===== config.mk =====
export PLATFORM = asap7
export DESIGN_NAME = dual_debounce_flat
export DESIGN_NICKNAME = d
export VERILOG_FILES = /design/src/rtl/dual_debounce_pkg.sv /design/src/rtl/dual_debounce_if.sv /design/src/rtl/dual_debounce_db_fsm_chan.sv /design/src/rtl/dual_debounce.sv /design/src/flat_wrapper.sv
export SDC_FILE = /design/constraint.sdc
export NUM_CORES = 1
export LEC_CHECK = 0
export ABC_CLOCK_PERIOD_IN_PS = 250
export CORE_UTILIZATION = 50
export CORNER = TC
export CTS_CLUSTER_SIZE = 30
export DETAILED_ROUTE_END_ITERATION = 6
export DONT_BUFFER_PORTS = 1
export PLACE_DENSITY = 0.78
export SLEW_MARGIN = 30
export SYNTH_ARGS = -nofsm -noshare
export SYNTH_HDL_FRONTEND = slang
export SYNTH_SLANG_ARGS = --single-unit

===== constraint.sdc =====
# times in ps, capacitances in fF
create_clock -name clk -period 250 [get_ports clk]
set_input_delay 25 -clock clk [delete_from_list [all_inputs] [get_ports clk]]
set_output_delay 25 -clock clk [all_outputs]
set_load 5 [all_outputs]

===== src/rtl/dual_debounce_pkg.sv =====
// Shared definitions for the two-channel switch debouncer.
//   db_state_e : 3-bit FSM state encoding. Bit 2 is the debounced level, so
//                ZERO/W1_k read 0 and ONE/W0_k read 1.
//   NUM_CH     : number of debounced channels (a, b).
//   db_level() : debounced level implied by a state.
package dual_debounce_pkg;

    typedef enum logic [2:0] {
        ST_ZERO = 3'd0,
        ST_W1_1 = 3'd1,
        ST_W1_2 = 3'd2,
        ST_W1_3 = 3'd3,
        ST_ONE  = 3'd4,
        ST_W0_1 = 3'd5,
        ST_W0_2 = 3'd6,
        ST_W0_3 = 3'd7
    } db_state_e;

    localparam int NUM_CH = 2;

    function automatic logic db_level(input db_state_e s);
        return s[2];
    endfunction

endpackage


===== src/rtl/dual_debounce_if.sv =====
// Switch-side bundle of the debouncer.
//   sw_a/sw_b     : raw, asynchronous, bouncy switch levels (master drives)
//   db_a/db_b     : debounced levels (slave drives)
//   rise_a/rise_b : 1-cycle pulses on debounced 0->1 (slave drives)
interface dual_debounce_if;
    logic sw_a;
    logic sw_b;
    logic db_a;
    logic db_b;
    logic rise_a;
    logic rise_b;

    modport master (output sw_a, sw_b, input db_a, db_b, rise_a, rise_b);
    modport slave  (input sw_a, sw_b, output db_a, db_b, rise_a, rise_b);
endinterface


===== src/rtl/dual_debounce_db_fsm_chan.sv =====
// One debounce channel: 2-flop synchroniser, 8-state tick-paced filter FSM,
// registered debounced level and rising-edge pulse.
//   clk, reset : system clock, synchronous active-high reset
//   sw         : raw asynchronous switch input
//   m_tick     : shared 1-cycle pacing tick
//   db         : debounced level
//   rise       : 1-cycle pulse in the first cycle db reads 1
module db_fsm_chan
    import dual_debounce_pkg::*;
(
    input  logic clk,
    input  logic reset,
    input  logic sw,
    input  logic m_tick,
    output logic db,
    output logic rise
);

    logic [1:0] sync_q;
    logic       s;
    db_state_e  state_q, state_d;
    logic       db_q, rise_q;

    assign s = sync_q[1];

    always_ff @(posedge clk) begin
        if (reset) sync_q <= 2'b00;
        else       sync_q <= {sync_q[0], sw};
    end

    // Input disagreement is tested before the tick so a bounce landing on a
    // tick cycle still restarts the wait.
    always_comb begin
        state_d = state_q;
        case (state_q)
            ST_ZERO: if (s) state_d = ST_W1_1;
            ST_W1_1: if (!s) state_d = ST_ZERO; else if (m_tick) state_d = ST_W1_2;
            ST_W1_2: if (!s) state_d = ST_ZERO; else if (m_tick) state_d = ST_W1_3;
            ST_W1_3: if (!s) state_d = ST_ZERO; else if (m_tick) state_d = ST_ONE;
            ST_ONE:  if (!s) state_d = ST_W0_1;
            ST_W0_1: if (s)  state_d = ST_ONE;  else if (m_tick) state_d = ST_W0_2;
            ST_W0_2: if (s)  state_d = ST_ONE;  else if (m_tick) state_d = ST_W0_3;
            ST_W0_3: if (s)  state_d = ST_ONE;  else if (m_tick) state_d = ST_ZERO;
            default: state_d = ST_ZERO;
        endcase
    end

    // db/rise are loaded from the next state so they line up with state_q.
    always_ff @(posedge clk) begin
        if (reset) begin
            state_q <= ST_ZERO;
            db_q    <= 1'b0;
            rise_q  <= 1'b0;
        end else begin
            state_q <= state_d;
            db_q    <= db_level(state_d);
            rise_q  <= db_level(state_d) & ~db_q;
        end
    end

    assign db   = db_q;
    assign rise = rise_q;

endmodule


===== src/rtl/dual_debounce.sv =====
// Two-channel switch debouncer. A free-running N-bit counter produces a tick
// every 2^N cycles, shared by both channel filters.
//   clk, reset : system clock, synchronous active-high reset
//   bus        : slave side of dual_debounce_if (sw_* in; db_*, rise_* out)
module dual_debounce
    import dual_debounce_pkg::*;
#(
    parameter int N = 19
) (
    input  logic            clk,
    input  logic            reset,
    dual_debounce_if.slave  bus
);

    logic [N-1:0]        cnt_q;
    logic                m_tick;
    logic [NUM_CH-1:0]   sw, db, rise;

    always_ff @(posedge clk) begin
        if (reset) cnt_q <= '0;
        else       cnt_q <= cnt_q + {{(N-1){1'b0}}, 1'b1};
    end

    assign m_tick = (cnt_q == '0);

    assign sw = {bus.sw_b, bus.sw_a};

    for (genvar i = 0; i < NUM_CH; i++) begin : g_ch
        db_fsm_chan u_chan (
            .clk    (clk),
            .reset  (reset),
            .sw     (sw[i]),
            .m_tick (m_tick),
            .db     (db[i]),
            .rise   (rise[i])
        );
    end

    assign bus.db_a   = db[0];
    assign bus.db_b   = db[1];
    assign bus.rise_a = rise[0];
    assign bus.rise_b = rise[1];

endmodule


===== src/flat_wrapper.sv =====
// flat-port wrapper written by rule: the top's interface ports become plain ports
module dual_debounce_flat import dual_debounce_pkg::*;
#(
    parameter int N = 19
)
  (clk, reset, bus_sw_a, bus_sw_b, bus_db_a, bus_db_b, bus_rise_a, bus_rise_b);
  dual_debounce_if bus_i ();
  input  logic clk;
  input  logic reset;
  input wire logic [$bits(bus_i.sw_a)-1:0] bus_sw_a;
  input wire logic [$bits(bus_i.sw_b)-1:0] bus_sw_b;
  output wire logic [$bits(bus_i.db_a)-1:0] bus_db_a;
  output wire logic [$bits(bus_i.db_b)-1:0] bus_db_b;
  output wire logic [$bits(bus_i.rise_a)-1:0] bus_rise_a;
  output wire logic [$bits(bus_i.rise_b)-1:0] bus_rise_b;
  assign bus_i.sw_a = bus_sw_a;
  assign bus_i.sw_b = bus_sw_b;
  assign bus_db_a = bus_i.db_a;
  assign bus_db_b = bus_i.db_b;
  assign bus_rise_a = bus_i.rise_a;
  assign bus_rise_b = bus_i.rise_b;
  dual_debounce #(.N(N)) u_core (.clk(clk), .reset(reset), .bus(bus_i));
endmodule

; Yosys cells after proc, flatten, opt, wreduce, memory -nomap -nowiden
; Index checks and enable logic that the tools add are counted.
[totals]
reg_bits = 31
latchBits = 0
ramBits = 0
mem_bits_ro = 0
elab_cells = 79
mem_count = 0
[op_classes]
add_sub_neg = 1
multipliers = 0
div_mod_pow = 0
n_lt_le_gt_ge = 0
eq_ne = 30
shifts = 0
n_mux = 30
n_bitwise = 4
reduce_logical = 5
[ops]
columns = cell, count
row1 = 2-to-1 mux 3 bit, 28
row2 = case mux 3 bit (8 select lines), 2
row3 = == test 3 bit (second input constant), 8
row4 = adder 19 x 1 -> 19 bit (second input constant), 1
row5 = logical NOT 19 bit, 1
row6 = != test 3 x 2 -> 1 bit (second input constant), 6
row7 = != test 3 bit (second input constant), 6
row8 = AND reduction 8 bit, 2
row9 = == test 3 x 2 -> 1 bit (second input constant), 4
row10 = != test 2 bit (second input constant), 4
row11 = == test 3 x 1 -> 1 bit (second input constant), 2
row12 = logical NOT 3 bit, 2
row13 = bitwise AND 1 bit, 2
row14 = inverter 1 bit, 2

; Depth between registers and ports, before layout
; Gate-level depths: netlist of run 1.
[logic_depth]
depth_word = 5
mapped_depth = 5

; By module
; Synthesis of run 1 repeated with hierarchy kept, for this count alone.
[hier_totals]
hier_cells = 138
hier_area_um2 = 19.333
[modules_own_cells]
columns = module, n_inst, cells_each, area_each_um2, seq_area_each_um2
row1 = dual_debounce, 1, 88, 12.597, 5.540
row2 = db_fsm_chan, 2, 25, 3.368, 1.750

; Worst setup path after synthesis of run 1
; Ideal clock, no wire load.
[synth_path]
path_type = register to register
from = reg u_core.cnt_q[3]
to = reg u_core.cnt_q[16]
arrival_ps = 232.5
required_time_ps = 229.1
path_slack_ps = -3.4
path_stages_with_launch = 6
path_buffers = 1
cell_sequence = DFFHQNx1 -> OR5x1 -> BUFx6f -> OR3x2 -> OR4x1 -> AOI21x1
[synth_between]
elab_chain_cells = 1
[synth_lines]
columns = item, line_no
row1 = from (decl), dual_debounce.sv:15  ; logic [N-1:0] cnt_q;
row2 = from (signal assigned), dual_debounce.sv:21  ; else cnt_q <= cnt_q + {{(N-1){1'b0}}, 1'b1};
row3 = adder 19 x 1 -> 19 bit, dual_debounce.sv:21
; Every way passes these cells.
; A chain may end at the register's enable or synchronous reset.

; Worst setup path in the final report of run 1
[layout_path]
from = reg u_core.cnt_q[4]
to = reg u_core.cnt_q[14]
; The elaborated chain is that of the path after synthesis.

==> results of run 1 <==
[timing repair]
item,in CTS,in global routing
setup endpoints to repair,1,6
resized for setup,0,1
pin swaps,2,3
hold buffers,7,0
setup buffers,1,0
hold endpoints to repair,11,0
[worst register-to-register path, delay by kind of cell, from the launching register on]
family / cells / stage delay (ps)
AND/OR/NAND/NOR: 4 / 161
buffers and inverters: 1 / 23
flip-flops: 1 / 57
[per-layer routing]
| metal | GRT usage (%) | up-vias | part of all wire, % |
|---|---|---|---|
| M2 | 13.2 | 721 | 39 |
| M1 | - | 570 | - |
| M6 | 0 | 0 | 0 |
| M5 | 1.95 | 0 | 2.2 |
| M7 | 0 | - | 0 |
| M4 | 2.76 | 11 | 6.9 |
| M3 | 13.9 | 52 | 52 |
[sequential cells by signal (all words and copies together), names as in the netlist]
register / cells
u_core.cnt_q: 19
u_core.g_ch.u_chan.state_q: 5
u_core.g_ch.u_chan.sync_q: 4
u_core.g_ch.u_chan.rise: 2
u_core.g_ch.u_chan.db: 1
[cells in the final DEF, fill, tap and decap left out, drive strengths merged, types with 4 or more instances in the layout]
cell,n
AND2,10
NAND2,8
INV,16
AO31,4
NOR2,6
OR4,7
AND3,16
OA21,5
OR3,10
BUF,34
DFFHQN,31
XOR2,5
AND4,5
OAI21,4
[cell families (layout without fill, tap and decap cells)]
family	after synthesis	in the layout	share of synthesized area [%]
AO/OA/AOI/OAI	20	20	13.3
buffers and inverters	19	50	4.96
XOR/XNOR	6	6	4.68
AND/OR/NAND/NOR	71	71	33.2
flip-flops	31	31	43.9
[per-stage QoR]
stage / setup slack, ps / hold WS (ps)
floorplan: -3.40 / 31.0
global placement: 6.33 / 21.6
detailed placement: 2.12 / 22.0
CTS: 1.31 / 2.54
global route: -3.01 / 1.29
finish: 4.29 / 5.74
[path summary, 6_finish.rpt]
path                                         from  slack, ps                         endpoint
setup reg to reg                  u_core.cnt_q[4]          4                 u_core.cnt_q[14]
hold reg to reg   u_core.g_ch[1].u_chan.sync_q[0]         50  u_core.g_ch[1].u_chan.sync_q[1]
setup / recovery                  u_core.cnt_q[4]          4                 u_core.cnt_q[14]
hold / removal                           bus_sw_a          6  u_core.g_ch[0].u_chan.sync_q[0]
[cells in the mapped netlist, types with 3 or more instances]
cell and instances:
AND2x2 10, AND3x1 15, AND4x1 5, AO31x2 4, BUFx2 3, DFFHQNx1 31
INVx1 15, NAND2x1 8, NOR2x1 6, OA21x2 5, OAI21x1 4, OR3x1 9
OR4x1 7, XOR2x2 5
[layout make-up]
| class | count | area, µm² | area share [%] |
|---|---|---|---|
| repair buffers | 27 | 2.26 | 9.15 |
| well taps | 46 | 1.34 | 5.43 |
| clock inverters | 1 | 0.0729 | 0.295 |
| inverters | 15 | 0.656 | 2.66 |
| clock buffers | 7 | 0.685 | 2.77 |
| flip-flops and latches | 31 | 9.04 | 36.6 |
| multi-input cells | 97 | 10.6 | 43.1 |
[power groups by stage]
stage / Clock [mW] / Sequential (mW) / Combinational, mW
floorplan: 0 / 0.157 / 0.0138
global placement: 0 / 0.156 / 0.0165
global route: 0.104 / 0.150 / 0.0203
detailed placement: 0 / 0.156 / 0.0168
CTS: 0.0984 / 0.150 / 0.0195
finish: 0.0970 / 0.150 / 0.0196
==> results.json, run 1 <==
{
  "grt-ovfl-total": 0,
  "worstSetupStartpointType": "flip-flop",
  "initial_utilization_pct": 52.0,
  "first_pass_iters": 2,
  "synth_flop_cell": "DFFHQNx1",
  "final_antenna_net_count": 0,
  "status": "complete, no violations",
  "max_freq_mhz": 4070,
  "cts_tree": "built",
  "fin_crit_sh_pct": 98.3,
  "placed_cell_area_um2": 23.2,
  "combPwrFrac_pct": 7.4,
  "setup_viol": 0,
  "cp-end-kind": "flip-flop",
  "p_switching_mw": 0.0622,
  "finalWeightedCongestion": 0.471,
  "wl_per_cell_um": 1.43,
  "drtIter0Drc": 10,
  "wl_m4_um": 22,
  "ys_warn_count": 1,
  "power.density_mw_per_mm2": 10800,
  "io_pins": 8,
  "syn_nets": 151,
  "critPathSlowestCell": "OR5x1",
  "drive_gt1_share_pct": 37.6,
  "grt_usage_pct": 6.55,
  "critical_path_depth": 5,
  "ys_types": 28,
  "cts_inserted_buffers": 5,
  "p_sw_share_pct": 23.4,
  "hold_viol": 0,
  "fin_skew_ps": 5.36,
  "ys_seq_area_share_pct": 43.9,
  "die_w_um": 8.41,
  "max-cap-violations": 0,
  "max_stage_delay_ps": 68,
  "whs_path_depth": 3,
  "internal_power_mw": 0.204,
  "rsz0062_at_grt": "yes",
  "worstPathMaxFanout": 7,
  "critical_path_required_ps": 298,
  "rows": 23,
  "port_buffers": 0,
  "p_leak_nw": 23.4,
  "clock_power_share_pct": 36.4,
  "route.m3.wl_um": 167,
  "finalNonFillerCells": 224,
  "slew_viol_final": 0,
  "r2r_cells": 5,
  "vias_per_cell": 6.04,
  "syn_area_um2": 20.6,
  "final_util_pct": 62.4,
  "postSynthCellCount": 147,
  "grt_max_degree": 15,
  "core_area_um2": 39.6,
  "synth-seq-cells": 31,
  "syn2layout_area_growth_pct": 20.1,
  "dp_hpwl_um": 245,
  "netlist.top_cell.by_area": "DFFHQNx1",
  "fill_cells": 190,
  "drc": 0,
  "min_period_ps": 246,
  "path_cells": "OR5x1, OR3x2, BUFx3, OR3x1, AND3x1",
  "syn_area_per_cell_um2": 0.140,
  "vias": 1354,
  "slew_headroom_pct": 69.2,
  "crit_type": "reg -> reg",
  "placedCellCount": 208,
  "fin_nets": 181,
  "path_buf_inv": 1,
  "first_global_vias": 1402,
  "seqPwrFrac_pct": 56.2,
  "ir_worst_vdd_uv": 4040,
  "clockBufferDepth": 2,
  "crit_arrival_ps": 293,
  "finalPower_mw": 0.266,
  "cts_sinks": 31,
  "synthArstFlopShare_pct": 0,
  "wl_m2_um": 124,
  "htree_levels": 2,
  "num_antenna_cells": 0,
  "tightest_slew_ps": 98.7,
  "yosys.area.top_type_share_pct": 43.9,
  "routed_wl_um": 321,
  "synthTopCellsByArea": "DFFHQNx1 44%, AND3x1 6.4%, AO31x2 4.5%",
  "cts_root_buffer": "BUFx2",
  "fin_area_um2": 24.7,
  "grt_pass1_wl_um": 575,
  "cpLargestDelayFamily": "simple AND/OR/NAND/NOR gates",
  "clkLatencyLatePin_ps": 51,
  "hold_class": "in -> reg",
  "setup_tns_ps": 0,
  "clkSlewWorstSetupHoldPaths_ps": 32,
  "die_area_um2": 70.8,
  "die_y_um": 8.41
}
No activity file was read; power rests on OpenSTA's default activity.
==> run 2: changes to the inputs <==
Settings changed: SETUP_SLACK_MARGIN set to 20.0.
==> run 2 against run 1 <==
Effect of this change:
- register-to-register slack better by 11 ps
- first-iteration DRC count rose to 4.9 times the previous value
- power up 0.70%
- routed wire length up 5.3%
- global-route usage down 0.10 points
- highest routed layer unchanged
==> results.json, run 2 (synthesis gave the netlist of run 1 again) <==
{
  "seqPwrFrac_pct": 55.9,
  "internal_power_mw": 0.206,
  "fin_crit_sh_pct": 94.0,
  "max_freq_mhz": 4250,
  "cts_tree": "built",
  "route.m3.wl_um": 178,
  "min_period_ps": 235,
  "first_pass_iters": 2,
  "clkLatencyLatePin_ps": 51,
  "initial_utilization_pct": 52.0,
  "largest_reg_flops": 19,
  "tightest_slew_ps": 59.6,
  "clock_power_share_pct": 36.1,
  "p_sw_share_pct": 23.2,
  "num_antenna_cells": 0,
  "hold_viol": 0,
  "drc": 0,
  "die_area_um2": 70.8,
  "fin_nets": 191,
  "setup_viol": 0,
  "critical_path_required_ps": 289,
  "dp_hpwl_um": 238,
  "clockBufferDepth": 2,
  "slew_headroom_pct": 81.4,
  "die_y_um": 8.41,
  "power.density_mw_per_mm2": 10500,
  "syn2layout_area_growth_pct": 24.5,
  "grt_pass1_wl_um": 560,
  "grt-ovfl-total": 0,
  "hold_class": "in -> reg",
  "worstSetupStartpointType": "flip-flop",
  "p_switching_mw": 0.0623,
  "clkSlewWorstSetupHoldPaths_ps": 30,
  "vias": 1397,
  "vias_per_cell": 5.97,
  "cts_inserted_buffers": 5,
  "final_util_pct": 64.7,
  "combPwrFrac_pct": 8.0,
  "finalWeightedCongestion": 0.484,
  "core_area_um2": 39.6,
  "wl_per_cell_um": 1.44,
  "reg_top3": "u_core.cnt_q (19), u_core.g_ch.u_chan.state_q (5), u_core.g_ch.u_chan.sync_q (4)",
  "layout_commonest_cell": "DFFHQNx1",
  "finalPower_mw": 0.268,
  "cp-end-kind": "flip-flop",
  "p_leak_nw": 24.9,
  "htree_levels": 2,
  "drive_gt1_share_pct": 42.6,
  "placedCellCount": 205,
  "rsz0062_at_grt": "yes",
  "final_cell_mix": "31 x DFFHQNx1, 22 x BUFx3, 20 x BUFx2",
  "cts_root_buffer": "BUFx2",
  "max-cap-violations": 0,
  "die_w_um": 8.41,
  "top_register": "u_core.cnt_q",
  "rows": 23,
  "fill_cells": 189,
  "worstPathMaxFanout": 5,
  "finalNonFillerCells": 234,
  "drtIter0Drc": 49,
  "fin_skew_ps": 4.58,
  "status": "complete, no violations",
  "grt_max_degree": 19,
  "crit_type": "reg -> reg",
  "cts_sinks": 31,
  "ir_worst_vdd_uv": 3770,
  "io_pins": 8,
  "final_antenna_net_count": 0,
  "wl_m2_um": 126,
  "first_global_vias": 1332,
  "routed_wl_um": 338,
  "port_buffers": 0,
  "wl_m4_um": 25,
  "crit_arrival_ps": 275,
  "grt_usage_pct": 6.45,
  "slew_viol_final": 0
}
[run 2: cell count changes in the layout (fill, tap and decap cells not counted), sizes merged]
cell,change
BUF,+10
[run 2: metal layers]
| metal | track usage (%) | part of all wire [%] | vias up |
|---|---|---|---|
| M4 | 2.88 | 7.4 | 12 |
| M2 | 13.1 | 37 | 739 |
| M7 | 0 | 0 | - |
| M3 | 13.4 | 53 | 56 |
| M6 | 0 | 0 | 0 |
| M1 | - | - | 590 |
| M5 | 2.02 | 2.1 | 0 |
[run 2: power groups by stage]
stage | Sequential (mW) | Combinational [mW] | Clock, mW
6_report | 0.150 | 0.0214 | 0.0969
3_5_place_dp | 0.156 | 0.0167 | 0
2_1_floorplan | 0.157 | 0.0138 | 0
4_1_cts | 0.150 | 0.0205 | 0.0976
5_1_grt | 0.150 | 0.0223 | 0.103
3_3_place_gp | 0.156 | 0.0165 | 0
[run 2: critical path, cell delays in order, from the launching register on]
cell and delay, ps:
DFFHQNx1 57, OR5x1 60, BUFx3 28, OR4x1 40
NAND2x1 15, AND3x1 25
[run 2: timing repair]
action	in CTS	in global routing
hold buffers	15	0
setup endpoints to repair	8	15
hold endpoints to repair	12	0
gates resized for setup	1	4
setup buffers	2	4
pin swaps	4	11
[run 2: path summary, 6_finish.rpt]
kind / startpoint / end / slack (ps) / depth (start not counted)
max: u_core.cnt_q[4] / u_core.cnt_q[10] / 15 / 5
min: bus_sw_a / u_core.g_ch[0].u_chan.sync_q[0] / 5 / 3
max reg2reg: u_core.cnt_q[4] / u_core.cnt_q[10] / 15 / 5
min reg2reg: u_core.cnt_q[17] / u_core.cnt_q[17] / 57 / 1
[run 2: per-stage QoR]
stage,setup slack [ps],setup TNS [ps],hold slack (ps),area (µm²)
2_1_floorplan,-3.37,-3.37,31.0,20.6
3_3_place_gp,8.96,0,21.7,22.9
3_5_place_dp,6.78,0,21.6,22.9
4_1_cts,9.98,0,3.44,25.0
5_1_grt,10.5,0,0.380,25.6
6_report,15.0,0,5.07,25.6
[run 2: layout make-up]
class / instances / area (µm²) / share of cell area (%)
multi-input cells: 97 / 10.8 / 42.1
flip-flops and latches: 31 / 9.04 / 35.3
repair buffers: 37 / 3.02 / 11.8
well taps: 46 / 1.34 / 5.24
clock buffers: 7 / 0.685 / 2.68
inverters: 15 / 0.656 / 2.56
clock inverters: 1 / 0.0729 / 0.285
